<file path="src/rtl/sparc_exu_shdw_pkg.sv">
// Shared types and width helpers for the EXU shadow-chain dump sequencer.
package sparc_exu_shdw_pkg;

  typedef enum logic [2:0] {
    ST_IDLE,
    ST_FREEZE,
    ST_DUMP,
    ST_FLUSH,
    ST_FIN
  } shdw_state_e;

  localparam int SHDW_CHAINS = 2;
  localparam int SHDW_WORD_W = 32;

  function automatic int chain_idx_w(input int chains);
    return (chains > 1) ? $clog2(chains) : 1;
  endfunction

  function automatic int nbits_w(input int word_w);
    return $clog2(word_w) + 1;
  endfunction

  localparam int SHDW_CH_W = chain_idx_w(SHDW_CHAINS);
  localparam int SHDW_NB_W = nbits_w(SHDW_WORD_W);

endpackage

</file>
<file path="src/rtl/sparc_exu_shdw_pack.sv">
// Serial-to-word packer: accumulator, output register with valid/ready, and
// the stall flag that keeps the accumulator from overflowing.
module sparc_exu_shdw_pack
  import sparc_exu_shdw_pkg::*;
#(
  parameter int WORD_W = SHDW_WORD_W,
  parameter int CH_W   = SHDW_CH_W,
  parameter int NB_W   = SHDW_NB_W
) (
  input  logic              sh_clk,
  input  logic              sh_rst,
  input  logic              bit_vld,
  input  logic              bit_dat,
  input  logic              pending,
  input  logic [CH_W-1:0]   chain_idx,
  input  logic              out_rdy,
  output logic [WORD_W-1:0] out_data,
  output logic [CH_W-1:0]   out_chain,
  output logic [NB_W-1:0]   out_nbits,
  output logic              out_last,
  output logic              out_vld,
  output logic              stall,
  output logic              last_load
);

  localparam logic [NB_W-1:0] FULL = NB_W'(WORD_W);

  logic [WORD_W-1:0] acc_q, acc_d, data_q, data_d;
  logic [NB_W-1:0]   cnt_q, cnt_d, nbits_q, nbits_d;
  logic [CH_W-1:0]   chain_q, chain_d;
  logic              last_q, last_d, vld_q, vld_d;
  logic              out_free, free_eff;

  always_comb begin
    acc_d     = acc_q;
    cnt_d     = cnt_q;
    data_d    = data_q;
    chain_d   = chain_q;
    nbits_d   = nbits_q;
    last_d    = last_q;
    vld_d     = vld_q && !out_rdy;
    out_free  = !vld_q || out_rdy;
    free_eff  = out_free;
    last_load = 1'b0;

    // A held full word goes out first, unless it is itself the chain's last word.
    if (cnt_q == FULL && out_free && !(pending && !bit_vld)) begin
      data_d   = acc_q;
      chain_d  = chain_idx;
      nbits_d  = FULL;
      last_d   = 1'b0;
      vld_d    = 1'b1;
      acc_d    = '0;
      cnt_d    = '0;
      free_eff = 1'b0;
    end

    if (bit_vld && cnt_d != FULL) begin
      acc_d = acc_d | (WORD_W'(bit_dat) << cnt_d);
      cnt_d = cnt_d + NB_W'(1);
    end

    if (free_eff && pending) begin
      data_d    = acc_d;
      chain_d   = chain_idx;
      nbits_d   = cnt_d;
      last_d    = 1'b1;
      vld_d     = 1'b1;
      acc_d     = '0;
      cnt_d     = '0;
      last_load = 1'b1;
    end else if (free_eff && cnt_d == FULL) begin
      data_d  = acc_d;
      chain_d = chain_idx;
      nbits_d = FULL;
      last_d  = 1'b0;
      vld_d   = 1'b1;
      acc_d   = '0;
      cnt_d   = '0;
    end
  end

  always_ff @(posedge sh_clk or posedge sh_rst) begin
    if (sh_rst) begin
      acc_q   <= '0;
      cnt_q   <= '0;
      data_q  <= '0;
      chain_q <= '0;
      nbits_q <= '0;
      last_q  <= 1'b0;
      vld_q   <= 1'b0;
    end else begin
      acc_q   <= acc_d;
      cnt_q   <= cnt_d;
      data_q  <= data_d;
      chain_q <= chain_d;
      nbits_q <= nbits_d;
      last_q  <= last_d;
      vld_q   <= vld_d;
    end
  end

  assign stall     = vld_q && !out_rdy && (cnt_q >= FULL - NB_W'(1));
  assign out_data  = data_q;
  assign out_chain = chain_q;
  assign out_nbits = nbits_q;
  assign out_last  = last_q;
  assign out_vld   = vld_q;

endmodule

</file>
<file path="src/rtl/sparc_exu_shdw_dump_ctl.sv">
// Shadow-chain dump sequencer: IDLE (capture) -> FREEZE -> DUMP/FLUSH per chain -> FIN.
// Owns the FSM, chain muxing and per-chain timeout; packing lives in sparc_exu_shdw_pack.
module sparc_exu_shdw_dump_ctl
  import sparc_exu_shdw_pkg::*;
#(
  parameter int CHAINS     = SHDW_CHAINS,
  parameter int WORD_W     = SHDW_WORD_W,
  parameter int FREEZE_CYC = 2,
  parameter int TIMEOUT    = 255
) (
  input  logic                              sh_clk,
  input  logic                              sh_rst,
  input  logic                              cap_arm,
  input  logic                              dump_req,
  input  logic [CHAINS-1:0]                 chain_dat,
  input  logic [CHAINS-1:0]                 chain_vld,
  input  logic [CHAINS-1:0]                 chain_done,
  output logic                              c_en,
  output logic [CHAINS-1:0]                 dump_en,
  output logic [WORD_W-1:0]                 out_data,
  output logic [chain_idx_w(CHAINS)-1:0]    out_chain,
  output logic [nbits_w(WORD_W)-1:0]        out_nbits,
  output logic                              out_last,
  output logic                              out_vld,
  input  logic                              out_rdy,
  output logic                              busy,
  output logic                              dump_done,
  output logic                              timeout_err
);

  localparam int CH_W  = chain_idx_w(CHAINS);
  localparam int NB_W  = nbits_w(WORD_W);
  localparam int FRZ_W = $clog2(FREEZE_CYC + 1);
  localparam int TO_W  = $clog2(TIMEOUT + 1);

  shdw_state_e      state_q, state_d;
  logic [CH_W-1:0]  chain_q, chain_d;
  logic [FRZ_W-1:0] frz_q, frz_d;
  logic [TO_W-1:0]  to_q, to_d;
  logic             last_sent_q, last_sent_d;
  logic             c_en_q, c_en_d, busy_q, busy_d;
  logic             done_q, done_d, terr_q, terr_d;

  logic stall, last_load;
  logic vld_i, dat_i, done_i, en_i, to_hit, done_eff, bit_vld, pending;

  assign vld_i    = chain_vld[chain_q];
  assign dat_i    = chain_dat[chain_q];
  assign done_i   = chain_done[chain_q];
  assign en_i     = (state_q == ST_DUMP) && !stall;
  assign dump_en  = en_i ? (CHAINS'(1) << chain_q) : '0;
  assign to_hit   = en_i && !vld_i && !done_i && (to_q == TO_W'(TIMEOUT - 1));
  assign done_eff = (state_q == ST_DUMP) && (done_i || to_hit);
  assign bit_vld  = (state_q == ST_DUMP) && vld_i;
  // Last word is owed from the done cycle until the packer has taken it.
  assign pending  = done_eff || ((state_q == ST_FLUSH) && !last_sent_q);

  always_comb begin
    state_d     = state_q;
    chain_d     = chain_q;
    frz_d       = frz_q;
    to_d        = to_q;
    last_sent_d = last_sent_q;
    terr_d      = terr_q;

    case (state_q)
      ST_IDLE: begin
        if (dump_req) begin
          state_d = ST_FREEZE;
          frz_d   = FRZ_W'(FREEZE_CYC - 1);
          terr_d  = 1'b0;
        end
      end
      ST_FREEZE: begin
        if (frz_q == '0) begin
          state_d = ST_DUMP;
          chain_d = '0;
          to_d    = '0;
        end else begin
          frz_d = frz_q - FRZ_W'(1);
        end
      end
      ST_DUMP: begin
        if (vld_i || done_i) begin
          to_d = '0;
        end else if (en_i) begin
          to_d = to_q + TO_W'(1);
        end
        if (to_hit) terr_d = 1'b1;
        if (done_eff) begin
          state_d     = ST_FLUSH;
          last_sent_d = last_load;
        end
      end
      ST_FLUSH: begin
        if (last_load) last_sent_d = 1'b1;
        if (last_sent_q && out_rdy) begin
          last_sent_d = 1'b0;
          to_d        = '0;
          if (chain_q == CH_W'(CHAINS - 1)) begin
            state_d = ST_FIN;
          end else begin
            state_d = ST_DUMP;
            chain_d = chain_q + CH_W'(1);
          end
        end
      end
      ST_FIN:  state_d = ST_IDLE;
      default: state_d = ST_IDLE;
    endcase

    c_en_d = (state_d == ST_IDLE) ? cap_arm : 1'b0;
    busy_d = (state_d != ST_IDLE);
    done_d = (state_d == ST_FIN);
  end

  always_ff @(posedge sh_clk or posedge sh_rst) begin
    if (sh_rst) begin
      state_q     <= ST_IDLE;
      chain_q     <= '0;
      frz_q       <= '0;
      to_q        <= '0;
      last_sent_q <= 1'b0;
      c_en_q      <= 1'b0;
      busy_q      <= 1'b0;
      done_q      <= 1'b0;
      terr_q      <= 1'b0;
    end else begin
      state_q     <= state_d;
      chain_q     <= chain_d;
      frz_q       <= frz_d;
      to_q        <= to_d;
      last_sent_q <= last_sent_d;
      c_en_q      <= c_en_d;
      busy_q      <= busy_d;
      done_q      <= done_d;
      terr_q      <= terr_d;
    end
  end

  assign c_en        = c_en_q;
  assign busy        = busy_q;
  assign dump_done   = done_q;
  assign timeout_err = terr_q;

  sparc_exu_shdw_pack #(
    .WORD_W (WORD_W),
    .CH_W   (CH_W),
    .NB_W   (NB_W)
  ) u_pack (
    .sh_clk    (sh_clk),
    .sh_rst    (sh_rst),
    .bit_vld   (bit_vld),
    .bit_dat   (dat_i),
    .pending   (pending),
    .chain_idx (chain_q),
    .out_rdy   (out_rdy),
    .out_data  (out_data),
    .out_chain (out_chain),
    .out_nbits (out_nbits),
    .out_last  (out_last),
    .out_vld   (out_vld),
    .stall     (stall),
    .last_load (last_load)
  );

endmodule

</file>
<file path="config.mk">
export PLATFORM = ihp-sg13g2
export DESIGN_NAME = sparc_exu_shdw_dump_ctl
export DESIGN_NICKNAME = d
export VERILOG_FILES = /design/src/rtl/sparc_exu_shdw_pkg.sv /design/src/rtl/sparc_exu_shdw_pack.sv /design/src/rtl/sparc_exu_shdw_dump_ctl.sv
export SDC_FILE = /design/constraint.sdc
export NUM_CORES = 1
export LEC_CHECK = 0
export BUFFER_PORTS_ARGS = -buffer_cell sg13g2_buf_4
export CAP_MARGIN = 20
export CORE_ASPECT_RATIO = 0.9
export CORE_MARGIN = 24
export CORE_UTILIZATION = 55
export DETAILED_ROUTE_END_ITERATION = 8
export PLACE_DENSITY = 0.81
export SLEW_MARGIN = 30
export SYNTH_ARGS = -nofsm -noshare
export SYNTH_HDL_FRONTEND = slang
export SYNTH_SLANG_ARGS = --single-unit
export TNS_END_PERCENT = 30
</file>
<file path="constraint.sdc">
create_clock -name sh_clk -period 3.7 [get_ports sh_clk]
set_input_delay 0.555 -clock sh_clk [delete_from_list [all_inputs] [get_ports sh_clk]]
set_output_delay 0.555 -clock sh_clk [all_outputs]
set_load 0.005 [all_outputs]
</file>
# After elaboration in Yosys (flattened, before gate mapping)
# Cells that the tools add are included.
# W data, S select, Z words.
dict set report word_totals {
  register_bits 98
  word_cells 142
}
dict set report op_classes {
  add_sub_neg 4
  shifts 2
  n_eq_ne 16
  bitwise 1
  n_lt_le_gt_ge 2
  muxes 58
  reduce_logical 43
}
# op n
set op_table {}
lappend op_table {{$mux W32} 7}
lappend op_table {{$mux W6} 7}
lappend op_table {{$mux W8} 4}
lappend op_table {{$or A32 B32 Y32} 1}
lappend op_table {{$shl A1 B6 Y32} 1}
lappend op_table {{$mux W1} 26}
lappend op_table {{$pmux W8 S3} 1}
lappend op_table {{$logic_and A1 B1 Y1} 16}
lappend op_table {{$mux W3} 5}
lappend op_table {{$eq A6 B6 Y1 const B} 2}
lappend op_table {{$pmux W3 S4} 1}
lappend op_table {{$reduce_and A3 Y1} 4}
lappend op_table {{$ne A2 B2 Y1 const B} 5}
lappend op_table {{$reduce_bool A3 Y1} 3}
lappend op_table {{$add A8 B1 Y8 const B} 1}
lappend op_table {{$eq A8 B8 Y1 const B} 1}
lappend op_table {{$logic_not A1 Y1} 8}
lappend op_table {{$reduce_bool A2 Y1} 4}
lappend op_table {{$add A6 B1 Y6 const B} 1}
lappend op_table {{$eq A3 B2 Y1 const B} 2}
lappend op_table {{$ge A6 B5 Y1 const B} 1}
lappend op_table {{$logic_not A3 Y1} 2}
lappend op_table {{$mux W2} 3}
lappend op_table {{$ne A3 B2 Y1 const B} 2}
lappend op_table {{13 further kinds} 18}

# Depth between registers and ports, before layout
# Gate-level depths: netlist (run 1).
dict set report logic_depth {
  word_depth 22
  depth_mapped 13
  mapped_depth_nobuf 7
}

# Modules after synthesis
# From an unflattened synthesis (run 1), not the netlist that was laid out.
dict set report hier_totals {
  cells_unflattened 458
  hier_area_um2 8578.9
}
# mod n_inst area_each_um2 cells_per_inst
set by_module_without_submodules {}
lappend by_module_without_submodules {sparc_exu_shdw_pack 1 6650.3 333}
lappend by_module_without_submodules {sparc_exu_shdw_dump_ctl 1 1928.6 125}

# Least setup slack after synthesis (run 1)
# No wires, ideal clock.
dict set report synth_timing {
  path_type {input to register}
  start {input out_rdy}
  end {register u_pack.data_q[9], in the netlist u_pack.out_data[9]}
  setup_slack_ps 2001
  stages 9
  arrival_time_ps 1576
  t_required_ps 3577
  n_path_buf 2
  setup_ps 123
  path_cell_list {nand2b_1 -> nand4_1 -> a221oi_1 -> and2_1 -> buf_8 -> and2_2 -> buf_8 -> a21oi_1 -> a21oi_1}
}
dict set report synth_via {
  elab_chain_cells 22
  elab_cells_between_ends 32
  cone_classes {add/sub (1); eq/ne (2); shift (1); mux (7); bitwise (1); reduce/logical (20)}
}
# item line
set synth_lines {}
lappend synth_lines {{start: declaration} sparc_exu_shdw_dump_ctl.sv:25} ;# input logic out_rdy,
lappend synth_lines {{parallel branches: the longest is 22 deep, another holds $logic_not A1 Y1} --}
lappend synth_lines {{end signal: assignment} sparc_exu_shdw_pack.sv:95} ;# data_q <= data_d;
lappend synth_lines {{end: declaration} sparc_exu_shdw_pack.sv:28} ;# logic [WORD_W-1:0] acc_q, acc_d, data_q, data_d;
# Several ways; the timed one is not identified.
# A chain may end at the register's enable or synchronous reset.

# Worst setup path after layout (run 1)
dict set report layout_timing {
  start {register to_q[1]}
  end {register u_pack.data_q[0], in the netlist u_pack.out_data[0]}
}
dict set report layout_via {
  elab_chain_cells 16
  elab_cells_between_ends 24
  cone_classes {add/sub (1); eq/ne (3); shift (1); mux (7); bitwise (1); reduce/logical (11)}
}
# item line
set layout_lines {}
lappend layout_lines {{start: declaration} sparc_exu_shdw_dump_ctl.sv:39} ;# logic [TO_W-1:0] to_q, to_d;
lappend layout_lines {{start signal: assignment} sparc_exu_shdw_dump_ctl.sv:132} ;# to_q <= to_d;
lappend layout_lines {{$eq A8 B8 Y1 (*)} sparc_exu_shdw_dump_ctl.sv:52} ;# assign to_hit = en_i && !vld_i && !done_i && (to_q == TO_W'(TIMEOUT - 1));
lappend layout_lines {{$logic_and A1 B1 Y1 (*)} sparc_exu_shdw_dump_ctl.sv:52}
lappend layout_lines {{$logic_or A1 B1 Y1 (*)} sparc_exu_shdw_dump_ctl.sv:53} ;# assign done_eff = (state_q == ST_DUMP) && (done_i || to_hit);
lappend layout_lines {{$logic_and A1 B1 Y1 (*)} sparc_exu_shdw_dump_ctl.sv:53}
lappend layout_lines {{$logic_or A1 B1 Y1 (*)} sparc_exu_shdw_dump_ctl.sv:56} ;# assign pending = done_eff || ((state_q == ST_FLUSH) && !last_sent_q);
lappend layout_lines {{parallel branches: the longest is 11 deep, another holds $add A6 B1 Y6} --}
# Mark *: on every way between the ends.

==> results of run 1 <==
state kept, by name, indices dropped and copies added, names as in the netlist, 2 cells and up:
register	cells
state_q	2
frz_q	2
u_pack.out_nbits	6
u_pack.acc_q	32
u_pack.out_data	32
u_pack.cnt_q	6
to_q	8
power breakdown:
part	switching (mW)	internal [mW]
Clock	0.263	0.338
Combinational	0.470	0.404
Sequential	0.108	1.78
Total	0.840	2.52
placed cells by master, fill, tap and decap left out, drive strengths merged:
cell type | netlist | final
a21o | 13 | 13
and4 | 1 | 1
nand3b | 5 | 5
nor2b | 9 | 9
o21ai | 19 | 19
and2 | 14 | 14
nor2 | 91 | 91
or2 | 3 | 3
mux2 | 6 | 6
xor2 | 5 | 5
nand2b | 7 | 7
and3 | 5 | 5
a22oi | 37 | 37
nor3 | 11 | 11
nand4 | 7 | 7
a221oi | 5 | 5
nor4 | 3 | 3
nand3 | 10 | 10
buf | 39 | 118
nand2 | 20 | 20
a21oi | 58 | 58
inv | 20 | 35
xnor2 | 4 | 4
dfrbpq | 97 | 97
or3 | 1 | 1
layer usage:
layer,track usage (%),vias up,part of all wire [%]
Metal4,0.0147,2,3.3
Metal1,-,1939,-
Metal5,0,-,0.059
Metal3,11.5,106,46
Metal2,17.5,1750,51
worst reg2reg max path: stages, from the launching register on:
cell and delay (ns):
dfrbpq_1 0.22, nand4_1 0.17, nor4_1 0.30, nand4_1 0.34, a22oi_1 0.35, nand3_1 0.32
buf_1 0.20, buf_1 0.14, buf_1 0.13, buf_1 0.14, nor2_1 0.10, a21oi_1 0.05
layout make-up:
cell class | instances | area (sq um)
fillers | 717 | 5260
flip-flops and latches | 97 | 4750
multi-input cells | 334 | 3230
repair buffers | 101 | 1150
clock buffers | 17 | 392
inverters | 20 | 109
clock inverters | 15 | 81.6
worst paths after layout:
| kind | startpoint | to | slack, ns | cells after the start |
|---|---|---|---|---|
| min reg2reg | u_pack.acc_q[23] | u_pack.out_data[23] | 0.29 | 2 |
| max in group asynchronous | sh_rst | u_pack.acc_q[23] | 2.36 | 6 |
| max reg2reg | to_q[1] | u_pack.out_data[0] | 1.12 | 11 |
| min in group asynchronous | sh_rst | u_pack.out_data[1] | 0.54 | 2 |
| max | to_q[1] | u_pack.out_data[0] | 1.12 | 11 |
| min | u_pack.acc_q[23] | u_pack.out_data[23] | 0.29 | 2 |
cells by family after synthesis:
kind of cell / after synthesis / share of synthesized area, %
and+or+nand+nor: 187 / 18.8
muxes: 6 / 1.26
AOI/OAI and AO/OA: 132 / 15.7
DFF: 97 / 54.9
xor gates and xnor gates: 9 / 1.51
buffers and inverters: 59 / 7.82
==> qor.yml, run 1 <==
floorplan:
  tap_cells: 0
  fp-row-count: 30
  die_height_microns: 167
  die_x_microns: 180
  pin_count: 58
  start_util_pct: 57.9
  core_area_sq_mm: 0.0150
  die_area_sq_mm: 0.0301
timing:
  final_max_slew_viol_count: 0
  layout_setup_ws_ns: 1.12
  fin_tns_setup_ns: 0
  worst_slew_pin_slew_ns: 0.331
  fin_crit_ns: 2.58
  worst_clock_skew_ns: 0.00370
  drv_fanout: 1
  finalSetupViolations: 0
  slew_headroom_pct: 86.8
  hold_slack_ns: 0.294
  rsz0062_at_grt: "no"
  finalCritPeriodShare_pct: 69.8
  fmax_mhz: 387
  final_hold_viol_count: 0
power_and_ir_drop:
  leakagePower_nw: 392
  total_power_mw: 3.36
  peakVddDrop_mv: 3.22
  cellPowerDensity_mw_per_mm2: 346
job:
  maxCapViolCount: 0
setup_path:
  end_kind: "flip-flop"
  path_class: "flip-flop to flip-flop"
  critPathArrivalTime_ns: 2.79
  crit_buf_inv: 4
  critPathMaxStageDelay_ns: 0.35
  cp_cell_sequence: "nand4_1, nor4_1, nand4_1, a22oi_1, nand3_1, buf_1, buf_1, buf_1, buf_1, nor2_1, a21oi_1"
  crit_fanout: 7
  worstPathRequired_ns: 3.91
  path_common_cell: "buf_1"
  cp_slowest_cell: "a22oi_1"
  cp-start-kind: "flip-flop"
  crit_family: "simple AND/OR/NAND/NOR gates"
global_route:
  grt_pass1_vias: 3897
  antenna_found_initial: 0
  overflow: 0
  grt_pass1_wl_microns: 25100
  grt_max_degree: 17
  grtUsageTotal_pct: 7.07
synth:
  synth_most_common_cell: "dfrbpq_1"
  syn_nets: 501
  yosysSeqAreaShare_pct: 54.9
  syn_area_per_cell_sq_um: 17.7
  syn_area_sq_mm: 0.00866
  synth_common_cells: "dfrbpq_1 (97), nor2_1 (89), a21oi_1 (54)"
  yosys.area.top_type: "dfrbpq_1"
  synthFlopType: "dfrbpq_1"
  yosys-top-cells-area: "dfrbpq_1 (55%), nor2_1 (7.5%), a21oi_1 (5.7%)"
  syn_inst: 490
  netlist.area_leader.share_pct: 54.9
  ys_types: 35
  ys_ff_latch: 97
  synth.yosys.warnings: 1
route:
  metal2Wirelength_microns: 7820
  wl_metal4_microns: 501
  wirelength_microns: 15300
  drtIter0Drc: 231
  drc_errors: 0
  via_count: 3797
  viasPerCell: 6.50
  drt-wirelength-per-cell_microns: 26.2
  detail-route-antenna-nets: 0
  metal3_wirelength_microns: 6960
  firstDrtPassIters: 4
cts:
  cts_setup_buffers: 0
  h-tree-depth: 4
  cts_resized: 0
  clk_pin_slew_ns: 0.04
  numCtsBuffers: 17
  cts_hold_buf: 0
  cts_sinks: 97
  tritoncts: "built"
  cts-root-buf: "buf_4"
  clockBufferDepth: 2
  clock_latency_ns: 0.34
place:
  dpl_cell_area_sq_mm: 0.00924
  dpl.cell_count: 552
  dp_hpwl_microns: 11900
  portBuffers: 57
  place.gp.congestion: 0.475
  pre_cts_ws_ns: 1.07
cells_and_area:
  fin_cells: 584
  final_layout_size_suffix_gt1_share_pct: 15.4
  final_util_pct: 64.9
  final_nets: 582
  area_growth_pct: 12.2
  stdcell_area_sq_mm: 0.00971
  antennaDiodeCount: 0
hold_path:
  hold_path.class: "flip-flop to flip-flop"
status:
  outcome: "finished, violations left"
  violations: "max-fanout violations"
Note: power is estimated with default switching activity, not from simulation.
==> run 2: changes to the inputs <==
Clock period 3.7 ns to 2.41 ns, I/O delays scaled along.
==> run 2 against run 1 <==
- critical endpoint is now u_pack.out_data[4]
- critical path type unchanged
- the run still ends with max-fanout violations unresolved
- cell count grew 0.68%
- largest power group unchanged
- final area grew 0.32%
- first-iteration DRC count shrank 11%
- combinational power grew 54%
- global-route usage grew 0.13 points
- sequential power grew 54%
- worst hold slack lost 0.12 ns
- non-clock buffer count grew 4
- routed wire length grew 2.5%
==> qor.yml, run 2 (same netlist as run 1, synthesis figures left out) <==
timing:
  rsz0062_at_grt: "no"  # unchanged
  slew_headroom_pct: 87.4  # was 86.8%
  worst_clock_skew_ns: 0.00393  # was 0.00370 ns
  final_max_slew_viol_count: 0  # unchanged
  finalCritPeriodShare_pct: 86.9  # was 69.8%
  fin_crit_ns: 2.09  # was 2.58 ns
  worst_slew_pin_slew_ns: 0.315  # was 0.331 ns
  final_hold_viol_count: 0  # unchanged
  finalSetupViolations: 0  # unchanged
  drv_fanout: 1  # unchanged
  fmax_mhz: 477  # was 387 MHz
  fin_tns_setup_ns: 0  # unchanged
cells_and_area:
  seqCellArea_sq_mm: 0.00475  # unchanged
  multi_input_area_sq_mm: 0.00323  # unchanged
  layout_common_cells: "dfrbpq_1 (97), nor2_1 (89), buf_4 (58), a21oi_1 (54), buf_1 (47)"  # was dfrbpq_1 (97), nor2_1 (89), buf_4 (58), a21oi_1 (54), buf_1 (44)
  fill_cells: 742  # was 717
  area_growth_pct: 12.5  # was 12.2%
  final_common_cell: "dfrbpq_1"  # unchanged
  antennaDiodeCount: 0  # unchanged
  final_layout_size_suffix_gt1_share_pct: 15.5  # was 15.4%
  final_nets: 586  # was 582
power_and_ir_drop:
  total_power_mw: 5.18  # was 3.36 mW
  cellPowerDensity_mw_per_mm2: 532  # was 346 mW/mm^2
  leakagePower_nw: 383  # was 392 nW
  peakVddDrop_mv: 7.84  # was 3.22 mV
floorplan:
  start_util_pct: 57.9  # unchanged
  fp-row-count: 30  # unchanged
  die_area_sq_mm: 0.0301  # unchanged
  die_height_microns: 167  # unchanged
  pin_count: 58  # unchanged
  core_area_sq_mm: 0.0150  # unchanged
  tap_cells: 0  # unchanged
  die_x_microns: 180  # unchanged
setup_path:
  worst-r2r-setup-slack_ns: 0.32  # was 1.12 ns
  rr_endpoint: "u_pack.out_data[4]"  # was u_pack.out_data[0]
  crit_family: "simple AND/OR/NAND/NOR gates"  # unchanged
  end_kind: "flip-flop"  # unchanged
  reg2reg_from: "to_q[1]"  # unchanged
  cp_slowest_cell: "nand4_1"  # was a22oi_1
  critPathMaxStageDelay_ns: 0.34  # was 0.35 ns
  crit_buf_inv: 2  # was 4
  cp_cell_sequence: "nand4_1, nor4_1, nand4_1, a22oi_1, nand3_1, buf_1, buf_1, nor2_1, a21oi_1"  # was nand4_1, nor4_1, nand4_1, a22oi_1, nand3_1, buf_1, buf_1, buf_1, buf_1, nor2_1, a21oi_1
  path_class: "flip-flop to flip-flop"  # unchanged
  crit_fanout: 8  # was 7
  worstPathRequired_ns: 2.62  # was 3.91 ns
  r2r_cells: 9  # was 11
  cp-start-kind: "flip-flop"  # unchanged
  critPathArrivalTime_ns: 2.31  # was 2.79 ns
cts:
  h-tree-depth: 4  # unchanged
  cts_sinks: 97  # unchanged
  cts_resized: 0  # unchanged
  clk_pin_slew_ns: 0.04  # about the same
  clockBufferDepth: 2  # unchanged
  numCtsBuffers: 17  # unchanged
  cts-root-buf: "buf_4"  # unchanged
  cts_setup_buffers: 0  # unchanged
  cts_hold_buf: 0  # unchanged
  tritoncts: "built"  # unchanged
  clock_latency_ns: 0.34  # about the same
route:
  drtIter0Drc: 205  # was 231
  detail-route-antenna-nets: 0  # unchanged
  drt-wirelength-per-cell_microns: 26.7  # was 26.2 microns
  firstDrtPassIters: 4  # unchanged
  wirelength_microns: 15700  # was 15,300 microns
  viasPerCell: 6.55  # was 6.50
  via_count: 3853  # was 3,797
  drc_errors: 0  # unchanged
status:
  outcome: "finished, violations left"  # unchanged
  violations: "max-fanout violations"  # unchanged
global_route:
  antenna_found_initial: 0  # unchanged
  overflow: 0  # unchanged
  grt_max_degree: 17  # unchanged
  grt_pass1_wl_microns: 25600  # was 25,100 microns
  grt_pass1_vias: 3954  # was 3,897
  grtUsageTotal_pct: 7.20  # was 7.07%
hold_path:
  min_to: "c_en"  # was u_pack.out_data[23]
  hold_path.class: "input pin to flip-flop"  # was flip-flop to flip-flop
  min_path_cells: 2  # unchanged
  hp-start: "cap_arm"  # was u_pack.acc_q[23]
place:
  place.gp.congestion: 0.477  # was 0.475
  portBuffers: 57  # unchanged
  dp_hpwl_microns: 12300  # was 11,900 microns
job:
  maxCapViolCount: 0  # unchanged
## run 2: worst max-delay path by stage
stage / end / slack, ns / cells past startpoint / from
final: u_pack.out_data[4] / 0.32 / 9 / to_q[1]
after global routing: u_pack.out_data[20] / 0.06 / 9 / to_q[1]
after CTS: u_pack.out_data[4] / 0.34 / 9 / to_q[1]
after detailed placement: u_pack.out_data[4] / 0.32 / 10 / out_rdy
after global placement: u_pack.out_data[20] / 0.48 / 10 / out_rdy
after floorplan: busy / 0.17 / 1 / sh_rst
## run 2: worst register-to-register path: cells and delay by family (launching register included)
kind	cells	stage delay, ns
buffers and inverters	2	0.34
and+or+nand+nor	5	1.06
AOI/OAI and AO/OA	2	0.34
DFF	1	0.23
## run 2: per-layer routing
metal	wire length (microns)	global-route usage [%]
Metal5	0	0
Metal2	8110	18.1
Metal3	6980	11.4
Metal4	590	0.0733
## run 2: report_power, final
part / internal [mW] / switching (mW)
Sequential: 2.73 / 0.183
Combinational: 0.634 / 0.720
Clock: 0.520 / 0.395
Total: 3.89 / 1.30
## run 2: per-stage QoR
stage	utilization (%)	hold WS (ns)	instances	cell area [sq um]	setup WS (ns)
2_1_floorplan	-	0.264	490	8660	0.169
3_5_place_dp	61.9	0.277	556	9270	0.316
3_3_place_gp	61.9	0.275	556	9270	0.477
5_1_grt	65.1	0.142	588	9740	0.0572
4_1_cts	65.1	0.161	588	9740	0.337
6_report	65.1	0.174	588	9740	0.316
## run 2: cell type report
type / instances / area share [%]
Sequential cell: 97 / 48.8
Timing Repair Buffer: 105 / 12.1
Clock inverter: 15 / 0.838
Multi-Input combinational cell: 334 / 33.2
Inverter: 20 / 1.12
Clock buffer: 17 / 4.02
